[src/rtl/snoopy_bus_arbiter.sv]
// Round-robin arbiter for the shared snoopy lock bus.
// Latches the owner's key and checks it against the other lock tables.
module snoopy_bus_arbiter #(
  parameter int NUM_PROCS     = 4,
  parameter int MAX_LOCK_KEYS = 4,
  parameter int GRANT_TIMEOUT = 16
) (
  input  logic                    clk,
  input  logic                    reset,
  input  logic [NUM_PROCS-1:0]    snoopy_bus_request,
  input  logic [NUM_PROCS-1:0]    snoopy_bus_release,
  input  logic [NUM_PROCS-1:0]    snoop_check_req,
  input  logic [32*NUM_PROCS-1:0] snoopy_bus_key_to_be_locked,
  input  logic [32*MAX_LOCK_KEYS*NUM_PROCS-1:0] locked_key_table,
  output logic [NUM_PROCS-1:0]    snoopy_bus_grant,
  output logic [NUM_PROCS-1:0]    add_conflict_snoopy_to_proc,
  output logic                    bus_busy,
  output logic [$clog2(NUM_PROCS)-1:0] bus_owner,
  output logic [31:0]             snoop_key,
  output logic                    protocol_error
);

  localparam int W  = $clog2(NUM_PROCS);
  localparam int TW = $clog2(GRANT_TIMEOUT + 1);

  typedef enum logic [1:0] {
    IDLE,
    GRANT,
    CHECK,
    HOLD
  } state_t;

  state_t               state_q, state_d;
  logic [NUM_PROCS-1:0] grant_q, grant_d;
  logic [NUM_PROCS-1:0] conf_q, conf_d;
  logic [W-1:0]         owner_q, owner_d;
  logic [W-1:0]         rr_q, rr_d;
  logic [TW-1:0]        timer_q, timer_d;
  logic [31:0]          key_q, key_d;
  logic                 err_q, err_d;

  logic                 found;
  logic [W-1:0]         pick;
  logic                 hit;
  logic [31:0]          cur_key;
  logic [31:0]          entry;
  logic [NUM_PROCS-1:0] own;
  logic                 rel;
  logic                 chk;
  logic                 bad;

  function automatic logic [W-1:0] wrap_add(
    input logic [W-1:0] b,
    input int           off
  );
    int j;
    j = int'(b) + off;
    if (j >= NUM_PROCS) j = j - NUM_PROCS;
    return W'(j);
  endfunction

  always_comb begin
    found = 1'b0;
    pick  = '0;
    for (int i = 0; i < NUM_PROCS; i++) begin
      if (!found && snoopy_bus_request[wrap_add(rr_q, i)]) begin
        found = 1'b1;
        pick  = wrap_add(rr_q, i);
      end
    end
  end

  // All-ones entries are empty slots; the owner's own table is skipped.
  always_comb begin
    hit     = 1'b0;
    entry   = '0;
    cur_key = snoopy_bus_key_to_be_locked[32*int'(owner_q) +: 32];
    for (int p = 0; p < NUM_PROCS; p++) begin
      for (int k = 0; k < MAX_LOCK_KEYS; k++) begin
        entry = locked_key_table[32*(p*MAX_LOCK_KEYS+k) +: 32];
        if (p != int'(owner_q) && entry == cur_key && entry != '1)
          hit = 1'b1;
      end
    end
  end

  always_comb begin
    own          = '0;
    own[owner_q] = 1'b1;
    rel = |(snoopy_bus_release & own);
    chk = |(snoop_check_req & own);
    if (state_q == IDLE)
      bad = (|snoop_check_req) | (|(snoopy_bus_release & ~own));
    else
      bad = (|(snoop_check_req & ~own)) |
            (|(snoopy_bus_release & ~own));
  end

  always_comb begin
    state_d = state_q;
    grant_d = grant_q;
    conf_d  = conf_q;
    owner_d = owner_q;
    rr_d    = rr_q;
    timer_d = timer_q;
    key_d   = key_q;
    err_d   = err_q | bad;
    unique case (state_q)
      IDLE: begin
        if (found) begin
          grant_d       = '0;
          grant_d[pick] = 1'b1;
          owner_d       = pick;
          timer_d       = '0;
          state_d       = GRANT;
        end
      end
      GRANT, CHECK, HOLD: begin
        if (rel) begin
          grant_d = '0;
          conf_d  = '0;
          rr_d    = wrap_add(owner_q, 1);
          state_d = IDLE;
        end else if (state_q == GRANT) begin
          if (chk) begin
            key_d           = cur_key;
            conf_d          = '0;
            conf_d[owner_q] = hit;
            state_d         = CHECK;
          end else if (timer_q == TW'(GRANT_TIMEOUT - 1)) begin
            grant_d = '0;
            rr_d    = wrap_add(owner_q, 1);
            state_d = IDLE;
          end else begin
            timer_d = timer_q + TW'(1);
          end
        end else if (state_q == CHECK) begin
          state_d = HOLD;
        end
      end
      default: state_d = IDLE;
    endcase
  end

  always_ff @(posedge clk or negedge reset) begin
    if (!reset) begin
      state_q <= IDLE;
      grant_q <= '0;
      conf_q  <= '0;
      owner_q <= '0;
      rr_q    <= '0;
      timer_q <= '0;
      key_q   <= '0;
      err_q   <= 1'b0;
    end else begin
      state_q <= state_d;
      grant_q <= grant_d;
      conf_q  <= conf_d;
      owner_q <= owner_d;
      rr_q    <= rr_d;
      timer_q <= timer_d;
      key_q   <= key_d;
      err_q   <= err_d;
    end
  end

  assign snoopy_bus_grant            = grant_q;
  assign add_conflict_snoopy_to_proc = conf_q;
  assign bus_busy                    = |grant_q;
  assign bus_owner                   = owner_q;
  assign snoop_key                   = key_q;
  assign protocol_error              = err_q;

endmodule

[config.mk]
export PLATFORM = ihp-sg13g2
export DESIGN_NAME = snoopy_bus_arbiter
export DESIGN_NICKNAME = d
export VERILOG_FILES = /design/src/rtl/snoopy_bus_arbiter.sv
export SDC_FILE = /design/constraint.sdc
export NUM_CORES = 1
export LEC_CHECK = 0
export BUFFER_PORTS_ARGS = -buffer_cell sg13g2_buf_2
export CAP_MARGIN = 0
export CORE_UTILIZATION = 56
export DETAILED_ROUTE_END_ITERATION = 10
export PLACE_DENSITY = 0.95
export SLEW_MARGIN = 20
export SYNTH_ARGS = -nofsm -noshare
export SYNTH_HDL_FRONTEND = slang
export SYNTH_SLANG_ARGS = --single-unit
[constraint.sdc]
create_clock -name clk -period 4 [get_ports clk]
set_clock_uncertainty 0.1 [all_clocks]
set_input_delay 0.6 -clock clk [delete_from_list [all_inputs] [get_ports clk]]
set_output_delay 0.6 -clock clk [all_outputs]
set_load 0.005 [all_outputs]
==> summary.txt, run 1 <==
syn_nets: 2466
net count reported at finish: 3114
clock network fraction of design power: 4.5%
Post-Synthesis Cells: 1812
Metal3 track demand over resource in global routing: 40.5%
Post-Route Hold Slack: 0.195 ns
most frequent cell after synthesis: xnor2_1
slew at the pin closest to its max-slew limit: 0.469 ns
Worst Setup Path Type: reg -> reg
data arrival time at the worst-slack endpoint: 3.21 ns
number of failing setup endpoints in the final timing report: 0
cell repeated most along the worst path: buf_1
type of the most critical hold path: reg -> reg
worst rel slew slack: 81.3%
layer with the highest usage after global routing: Metal2
Cell Pwr Density: 229 nW/um^2
number of antenna violations at the first check in global routing: 0
internal portion of total power: 3.24 mW
Max Fclk: 306 MHz
antenna diode instance count: 0
number of input and output port buffers inserted: 697
RSZ-0062 raised after global routing: no
Yosys Warn Count: 1
Sink Count: 52
Metal4 track utilization from global routing: 8.81%
post-layout util: 68.2%
register share of total power: 17.0%
combinational power share: 78.4%
Metal2 Resource Use GR: 50.6%
Synth Flop Type: dfrbpq_1
portion of the post-synthesis area used by sequential elements: 10.5%
Post-Place Cell Area: 28700 um^2
design area: 28900 um^2
maximum number of buffers from clock root to sink: 2
post-detailed-route via-to-cell ratio: 7.81
count of placed standard cells in the final layout, fillers left out: 2462
RD Place Congestion: 0.726
number of pins with negative max-slew slack in the final report: 0
root buffer selected by CTS: buf_8
Core Box Area: 42400 um^2
area delta synth->final: 19.3%
detailed-route wire length: 117000 um
largest net degree at the start of global routing: 9
vias in the first global route: 18300
min Tclk post-route: 3.27 ns
overall die width: 243 um
post-detailed-route count of antenna-violating nets: 0
GRT Total Usage: 24.9%
number of buffers inserted during clock tree synthesis: 9
fraction of layout cells with a size suffix above 1: 29.9%
vias post-DR: 19200
Rows: 54
power after layout: 6.63 mW
Congestion Overflow GR: 0
Reg clk slew, reported paths: 0.04 ns
post-synthesis cell type count: 38
leakage component of the power: 1020 nW
top cell type's share of synthesized area: 16.6%
first-pass GRT wire length: 158000 um
starting DRC count in detailed routing: 3058
Net Sw Power: 3.39 mW
Total Die Area: 59100 um^2
Mean Syn Cell Area: 13.4 um^2
CTS HTree Levels: 3
CTS tree: done
total number of tap cells: 0
hold-fix buffers at CTS: 0
peak supply drop: 0.00937 V
post-place setup slack: 0.876 ns
reported max-cap violation count: 0
number of buffers added for setup after CTS: 0
post-synth top area cell: xnor2_1
switching fraction of total power: 51.1%
critical path peak fanout: 8
Detail Placement HPWL: 101000 um
Post-Route Setup TNS: 0 ns
mean routed wirelength per cell: 47.7 um
I/O pin cnt: 698
post-synthesis cell area: 24300 um^2
insertion delay of the later-clocked pin in the worst-skew pair: 0.18 ns
Final period util: 81.6%
number of optimization iterations in the first detailed-route pass: 6
DRC errors left: 0
Critical Path Slowest Stage Cell: mux4_1
cells traversed along the worst timing path: buf_2 -> buf_2 -> buf_1 -> buf_1 -> buf_1 -> mux4_1 -> buf_1 -> xnor2_1 -> nand4_1 -> nor4_1 -> nand3_1 -> and2_1 -> a21oi_2 -> nor4_2 -> a21oi_1
starting density of the core: 57.2%
endpoint required time on the critical path: 3.95 ns
CP startpoint kind: flop
total of cells resized after clock tree synthesis: 0
sort of element at the end of the critical path: flop
outcome: finished clean
synth top area cells: xnor2_1, dfrbpq_1, xor2_1
total instance count after detailed placement: 2449
min setup slack post-route: 0.734 ns
pins over their fanout limit: 0
die boundary height: 243 um
post-synthesis sequential element count: 52
most frequent cells after synthesis: xnor2_1, nand4_1, xor2_1
count of fill cells added during filler insertion: 2163
Final Hold Violating Endpoints: 0
largest incremental delay on the critical path: 0.39 ns
## final timing paths
| check | startpoint | to | slack (ns) | cells after the start |
|---|---|---|---|---|
| max | bus_owner[1]$_DFFE_PN0P_ | add_conflict_snoopy_to_proc[2]$_DFFE_PN0P_ | 0.73 | 15 |
| min | rr_q[0]$_DFFE_PN0P_ | rr_q[0]$_DFFE_PN0P_ | 0.19 | 2 |
| max reg2reg | bus_owner[1]$_DFFE_PN0P_ | add_conflict_snoopy_to_proc[2]$_DFFE_PN0P_ | 0.73 | 15 |
| min reg2reg | rr_q[0]$_DFFE_PN0P_ | rr_q[0]$_DFFE_PN0P_ | 0.19 | 2 |
| max in group asynchronous | reset | add_conflict_snoopy_to_proc[0]$_DFFE_PN0P_ | 2.45 | 4 |
| min in group asynchronous | reset | snoop_key[7]$_DFFE_PN0P_ | 0.57 | 1 |
## state kept, by name (all words and copies together), names as in the netlist
name                         flops
state_q                          2
snoop_key                       32
rr_q                             2
bus_owner                        2
add_conflict_snoopy_to_proc      4
protocol_error                   1
snoopy_bus_grant                 4
timer_q                          5
## cells by family after synthesis
logic type / after synthesis / synth area share, %
flops: 52 / 10.5
buf+inv: 296 / 14.0
mux: 128 / 11.7
simple gates: 615 / 25.4
xor+xnor: 432 / 25.9
compound gates: 289 / 12.6
## cell type report
cell class	instances	area, um^2	share of cell area [%]
Clock buffer	9	212	0.733
Clock inverter	4	21.8	0.0752
Inverter	119	655	2.26
Multi-Input combinational cell	1464	18300	63.3
Sequential cell	52	2550	8.80
Timing Repair Buffer	814	7190	24.8
## cells in the final DEF, fill, tap and decap left out
master and count:
buf_2 705, xnor2_1 277, nand4_1 204, xor2_1 155, inv_1 121, buf_1 109, mux2_1 100, nor4_1 88
a21oi_1 81, a22oi_1 76, o21ai_1 75, nor2_1 65, nand2_1 52, dfrbpq_1 52, a221oi_1 41, nand2b_1 41
nand3_1 36, mux4_1 26, nor3_1 25, and2_1 25, nor2b_1 23, or2_1 15, and4_1 10, a21o_1 9
buf_8 9, or4_1 8, nor4_2 8, a21oi_2 7, nand3b_1 6, and3_1 3, or3_1 3, nor2_2 2
mux2_2 2, nor3_2 1, inv_4 1, inv_2 1
## metal layers
metal	up-vias	routed length (um)
Metal1	7881	-
Metal2	8692	42600
Metal3	2320	51600
Metal4	340	20200
Metal5	-	3120
## critical path, delay by kind of cell (launching register included)
| kind | cells | cell delay [ns] |
|---|---|---|
| multiplexers | 1 | 0.39 |
| buffers and inverters | 6 | 1.36 |
| AO/OA/AOI/OAI | 2 | 0.19 |
| AND/OR/NAND/NOR | 5 | 0.67 |
| XOR/XNOR | 1 | 0.16 |
| flip-flops | 1 | 0.24 |
## power groups by stage
stage               Sequential, mW  Combinational [mW]  Clock, mW
detailed placement            1.13                4.93          0
global placement              1.12                4.81          0
CTS                           1.12                4.96      0.301
floorplan                     1.08                3.91          0
global route                  1.14                5.36      0.317
finish                        1.13                5.20      0.301
(Power assumes the default switching activity.)
==> run 2, diff against run 1 <==
- CORE_UTILIZATION: 56 -> 52
- clock period: 4 -> 3.2 ns (I/O delays scaled with it)
==> summary.txt, run 2 (same netlist as run 1, synthesis figures left out) <==
Metal3 track demand over resource in global routing: 39.2% (was 40.5%)
total instance count after detailed placement: 2471 (was 2449)
hold-critical path endpoint: timer_q[4]$_DFFE_PN0P_ (was rr_q[0]$_DFFE_PN0P_)
count of cells along the worst register-to-register path: 12 (was 15)
type of the most critical hold path: reg -> reg (unchanged)
net count reported at finish: 3136 (was 3114)
die boundary height: 251 um (was 243 um)
critical path peak fanout: 8 (unchanged)
hold-fix buffers at CTS: 0 (unchanged)
CP startpoint kind: flop (unchanged)
insertion delay of the later-clocked pin in the worst-skew pair: 0.18 ns (about the same)
GRT Total Usage: 24.0% (was 24.9%)
pins over their fanout limit: 0 (unchanged)
CTS HTree Levels: 3 (unchanged)
Worst Hold Path Cells: 1 (was 2)
worst reg2reg endpoint: add_conflict_snoopy_to_proc[1]$_DFFE_PN0P_ (was add_conflict_snoopy_to_proc[2]$_DFFE_PN0P_)
Total Die Area: 63000 um^2 (was 59100 um^2)
Post-Place Cell Area: 29000 um^2 (was 28700 um^2)
most used cells in the layout excluding fill and tap cells: buf_2, xnor2_1, nand4_1 (unchanged)
RSZ-0062 raised after global routing: no (unchanged)
Post-Route Setup TNS: 0 ns (unchanged)
post-detailed-route count of antenna-violating nets: 0 (unchanged)
outcome: finished clean (unchanged)
number of buffers added for setup after CTS: 0 (unchanged)
post-detailed-route via-to-cell ratio: 7.91 (was 7.81)
Detail Placement HPWL: 105000 um (was 101000 um)
Final Hold Violating Endpoints: 0 (unchanged)
total number of tap cells: 0 (unchanged)
area delta synth->final: 20.4% (was 19.3%)
number of flip-flops in the largest register: 32 (unchanged)
Final period util: 90.1% (was 81.6%)
count of fill cells added during filler insertion: 2437 (was 2163)
RD Place Congestion: 0.740 (was 0.726)
min Tclk post-route: 2.88 ns (was 3.27 ns)
root buffer selected by CTS: buf_8 (unchanged)
hold_sp: timer_q[4]$_DFFE_PN0P_ (was rr_q[0]$_DFFE_PN0P_)
Metal2 Resource Use GR: 49.4% (was 50.6%)
maximum number of buffers from clock root to sink: 2 (unchanged)
slew at the pin closest to its max-slew limit: 0.562 ns (was 0.469 ns)
reg-to-reg slack, setup: 0.32 ns (was 0.73 ns)
Cell Pwr Density: 290 nW/um^2 (was 229 nW/um^2)
total of cells resized after clock tree synthesis: 0 (unchanged)
Worst Setup Path Type: reg -> reg (unchanged)
overall die width: 251 um (was 243 um)
layer with the highest usage after global routing: Metal2 (unchanged)
first-pass GRT wire length: 162000 um (was 158000 um)
Max Fclk: 347 MHz (was 306 MHz)
number of antenna violations at the first check in global routing: 0 (unchanged)
number of failing setup endpoints in the final timing report: 0 (unchanged)
worst rel slew slack: 77.6% (was 81.3%)
Core Box Area: 45600 um^2 (was 42400 um^2)
number of input and output port buffers inserted: 697 (unchanged)
data arrival time at the worst-slack endpoint: 2.84 ns (was 3.21 ns)
CTS tree: done (unchanged)
most frequent standard cell in the layout excluding fill and tap cells: buf_2 (unchanged)
Reg clk slew, reported paths: 0.04 ns (about the same)
sort of element at the end of the critical path: flop (unchanged)
largest net degree at the start of global routing: 9 (unchanged)
leakage component of the power: 1200 nW (was 1020 nW)
number of optimization iterations in the first detailed-route pass: 6 (unchanged)
Sink Count: 52 (unchanged)
antenna diode instance count: 0 (unchanged)
count of placed standard cells in the final layout, fillers left out: 2484 (was 2462)
vias in the first global route: 18400 (was 18300)
design area: 29200 um^2 (was 28900 um^2)
mean routed wirelength per cell: 48.8 um (was 47.7 um)
I/O pin cnt: 698 (unchanged)
endpoint required time on the critical path: 3.15 ns (was 3.95 ns)
number of pins with negative max-slew slack in the final report: 0 (unchanged)
power after layout: 8.45 mW (was 6.63 mW)
starting density of the core: 53.2% (was 57.2%)
vias post-DR: 19600 (was 19200)
Post-Route Hold Slack: 0.205 ns (was 0.195 ns)
Congestion Overflow GR: 0 (unchanged)
reported max-cap violation count: 0 (unchanged)
number of buffers inserted during clock tree synthesis: 9 (unchanged)
starting DRC count in detailed routing: 3181 (was 3058)
Rows: 56 (was 54)
DRC errors left: 0 (unchanged)
Reg-to-Reg Start: bus_owner[0]$_DFFE_PN0P_ (was bus_owner[1]$_DFFE_PN0P_)
detailed-route wire length: 121000 um (was 117000 um)
fraction of layout cells with a size suffix above 1: 30.6% (was 29.9%)
peak supply drop: 0.00654 V (was 0.00937 V)
Metal4 track utilization from global routing: 7.97% (was 8.81%)
run 2: cell types whose count changed in the layout (fill, tap and decap cells not counted), sizes merged:
cell	before	now
buf	823	845
run 2: per-layer routing:
metal / up-vias / routed length, um
Metal5: - / 3480
Metal4: 368 / 21000
Metal3: 2418 / 52800
Metal2: 8936 / 44000
Metal1: 7922 / -
run 2: metrics by stage:
| step | util [%] | setup slack (ns) |
|---|---|---|
| global route | 64.0 | 0.251 |
| floorplan | - | 1.20 |
| detailed placement | 63.5 | 0.459 |
| finish | 64.0 | 0.316 |
| CTS | 64.0 | 0.427 |
| global placement | 63.5 | 0.501 |
run 2: final cells by class:
cell class	count	area, um^2	area share, %
clock buffers	9	212	0.727
clock inverters	4	21.8	0.0746
multi-input cells	1464	18300	62.7
inverters	119	655	2.24
repair buffers	836	7440	25.5
flip-flops and latches	52	2550	8.73
run 2: critical path: stages (launching register included):
cell	delay, ns
dfrbpq_1	0.30
buf_1	0.26
buf_1	0.24
mux4_1	0.48
buf_2	0.33
xnor2_1	0.14
nand4_1	0.14
nor4_1	0.18
nand3_1	0.15
and2_1	0.13
a21oi_2	0.13
nor4_2	0.09
a21oi_1	0.07
run 2: report_power, final:
part	internal (mW)	switching (mW)
Combinational	2.66	3.99
Sequential	1.27	0.149
Clock	0.211	0.171
run 2: worst max-delay path by stage:
stage,from,end,depth (start not counted),slack (ns)
after floorplan,snoopy_bus_key_to_be_locked[59],add_conflict_snoopy_to_proc[1]$_DFFE_PN0P_,13,1.20
after global placement,bus_owner[0]$_DFFE_PN0P_,add_conflict_snoopy_to_proc[2]$_DFFE_PN0P_,10,0.50
after detailed placement,bus_owner[0]$_DFFE_PN0P_,add_conflict_snoopy_to_proc[1]$_DFFE_PN0P_,12,0.46
after CTS,bus_owner[0]$_DFFE_PN0P_,add_conflict_snoopy_to_proc[1]$_DFFE_PN0P_,12,0.43
after global routing,bus_owner[0]$_DFFE_PN0P_,add_conflict_snoopy_to_proc[1]$_DFFE_PN0P_,12,0.25
final,bus_owner[0]$_DFFE_PN0P_,add_conflict_snoopy_to_proc[1]$_DFFE_PN0P_,12,0.32
==> run 3, diff against run 2 <==
- PLACE_DENSITY: 0.95 -> 0.83
==> summary.txt, run 3 (same netlist as run 1, synthesis figures left out) <==
outcome: finished clean (unchanged)
die boundary height: 251 um (unchanged)
design area: 29200 um^2 (about the same)
number of pins with negative max-slew slack in the final report: 0 (unchanged)
overall die width: 251 um (unchanged)
starting density of the core: 53.2% (unchanged)
starting DRC count in detailed routing: 2697 (was 3181)
number of flip-flops in the largest register: 32 (unchanged)
endpoint required time on the critical path: 3.15 ns (about the same)
leakage component of the power: 1190 nW (was 1200 nW)
Final period util: 89.7% (was 90.1%)
vias post-DR: 19100 (was 19600)
number of antenna violations at the first check in global routing: 0 (unchanged)
Core Box Area: 45600 um^2 (unchanged)
slew at the pin closest to its max-slew limit: 0.495 ns (was 0.562 ns)
Total Die Area: 63000 um^2 (unchanged)
type of the most critical hold path: reg -> reg (unchanged)
total of cells resized after clock tree synthesis: 0 (unchanged)
Post-Route Setup TNS: 0 ns (unchanged)
count of placed standard cells in the final layout, fillers left out: 2485 (was 2484)
mean routed wirelength per cell: 48.3 um (was 48.8 um)
min Tclk post-route: 2.87 ns (was 2.88 ns)
detailed-route wire length: 120000 um (was 121000 um)
CTS HTree Levels: 3 (unchanged)
Cell Pwr Density: 289 nW/um^2 (was 290 nW/um^2)
number of optimization iterations in the first detailed-route pass: 5 (was 6)
Reg clk slew, reported paths: 0.03 ns (was 0.04 ns)
largest net degree at the start of global routing: 9 (unchanged)
number of buffers inserted during clock tree synthesis: 9 (unchanged)
RD Place Congestion: 0.690 (was 0.740)
CP startpoint kind: flop (unchanged)
total instance count after detailed placement: 2472 (was 2471)
post-detailed-route via-to-cell ratio: 7.67 (was 7.91)
number of failing setup endpoints in the final timing report: 0 (unchanged)
Final Hold Violating Endpoints: 0 (unchanged)
Congestion Overflow GR: 0 (unchanged)
area delta synth->final: 20.4% (about the same)
root buffer selected by CTS: buf_8 (unchanged)
vias in the first global route: 18200 (was 18400)
antenna diode instance count: 0 (unchanged)
power after layout: 8.44 mW (was 8.45 mW)
post-detailed-route count of antenna-violating nets: 0 (unchanged)
most used cells in the layout excluding fill and tap cells: buf_2, xnor2_1, nand4_1 (unchanged)
most frequent standard cell in the layout excluding fill and tap cells: buf_2 (unchanged)
number of buffers added for setup after CTS: 0 (unchanged)
CTS tree: done (unchanged)
peak supply drop: 0.0104 V (was 0.00654 V)
DRC errors left: 0 (unchanged)
first-pass GRT wire length: 160000 um (was 162000 um)
data arrival time at the worst-slack endpoint: 2.82 ns (was 2.84 ns)
number of input and output port buffers inserted: 697 (unchanged)
fraction of layout cells with a size suffix above 1: 30.8% (was 30.6%)
pins over their fanout limit: 0 (unchanged)
worst rel slew slack: 80.3% (was 77.6%)
sort of element at the end of the critical path: flop (unchanged)
GRT Total Usage: 23.8% (was 24.0%)
net count reported at finish: 3137 (was 3136)
I/O pin cnt: 698 (unchanged)
reported max-cap violation count: 0 (unchanged)
maximum number of buffers from clock root to sink: 2 (unchanged)
Post-Place Cell Area: 29000 um^2 (about the same)
Worst Setup Path Type: reg -> reg (unchanged)
hold-fix buffers at CTS: 0 (unchanged)
Sink Count: 52 (unchanged)
Max Fclk: 348 MHz (was 347 MHz)
total number of tap cells: 0 (unchanged)
Rows: 56 (unchanged)
critical path peak fanout: 8 (unchanged)
RSZ-0062 raised after global routing: no (unchanged)
Detail Placement HPWL: 104000 um (was 105000 um)
insertion delay of the later-clocked pin in the worst-skew pair: 0.18 ns (about the same)
==> run 3: changes by cell type in the layout (fill, tap and decap cells not counted) <==
cell,before,now
buf_1,108,103
buf_2,722,728
buf_4,4,5
buf_8,11,10
==> run 3: metrics by stage <==
step	util, %	worst slack (ns)	hold slack [ns]
after detailed placement	63.5	0.468	0.178
after global placement	63.5	0.544	0.172
after floorplan	-	1.20	0.163
after CTS	64.0	0.450	0.186
final	64.0	0.329	0.187
after global routing	64.0	0.292	0.203
==> run 3: report_power, final <==
| group | total, mW | switching, mW | internal, mW |
|---|---|---|---|
| Sequential | 1.42 | 0.148 | 1.27 |
| Clock | 0.374 | 0.162 | 0.211 |
| Combinational | 6.65 | 3.99 | 2.66 |
| Total | 8.44 | 4.30 | 4.14 |
==> run 3: worst paths after layout <==
check | start | endpoint | slack (ns) | depth (start not counted)
worst min-delay path | rr_q[0]$_DFFE_PN0P_ | rr_q[0]$_DFFE_PN0P_ | 0.19 | 2
worst max-delay path | bus_owner[0]$_DFFE_PN0P_ | add_conflict_snoopy_to_proc[1]$_DFFE_PN0P_ | 0.33 | 11
worst min register to register | rr_q[0]$_DFFE_PN0P_ | rr_q[0]$_DFFE_PN0P_ | 0.19 | 2
min in group asynchronous | reset | snoop_key[14]$_DFFE_PN0P_ | 0.47 | 1
max in group asynchronous | reset | snoop_key[26]$_DFFE_PN0P_ | 1.77 | 4
worst max register to register | bus_owner[0]$_DFFE_PN0P_ | add_conflict_snoopy_to_proc[1]$_DFFE_PN0P_ | 0.33 | 11
==> run 3: final cells by class <==
type	count	area, um^2
inverter	119	655
fill	2524	16400
clock inverter	4	21.8
multi-input combinational	1464	18300
clock buffer	9	212
timing repair buffer	837	7450
sequential	52	2550
==> run 3: layer usage <==
metal   global-route usage [%]  part of all wire, %  vias to the layer above  wire length [um]
Metal4                    7.70                   16                      258             19600
Metal2                    48.6                   37                     8650             44100
Metal1                       -                    -                     7930                 -
Metal3                    39.4                   45                     2232             53600
Metal5                   0.893                  2.3                        -              2760
==> run 3: critical path: stages (launching register included) <==
cell	delay [ns]
dfrbpq_1	0.29
buf_1	0.36
mux4_1	0.52
buf_4	0.25
xnor2_1	0.10
nand4_1	0.15
nor4_2	0.19
nand4_1	0.15
nor4_1	0.30
or4_1	0.18
nor4_2	0.07
a21oi_1	0.07
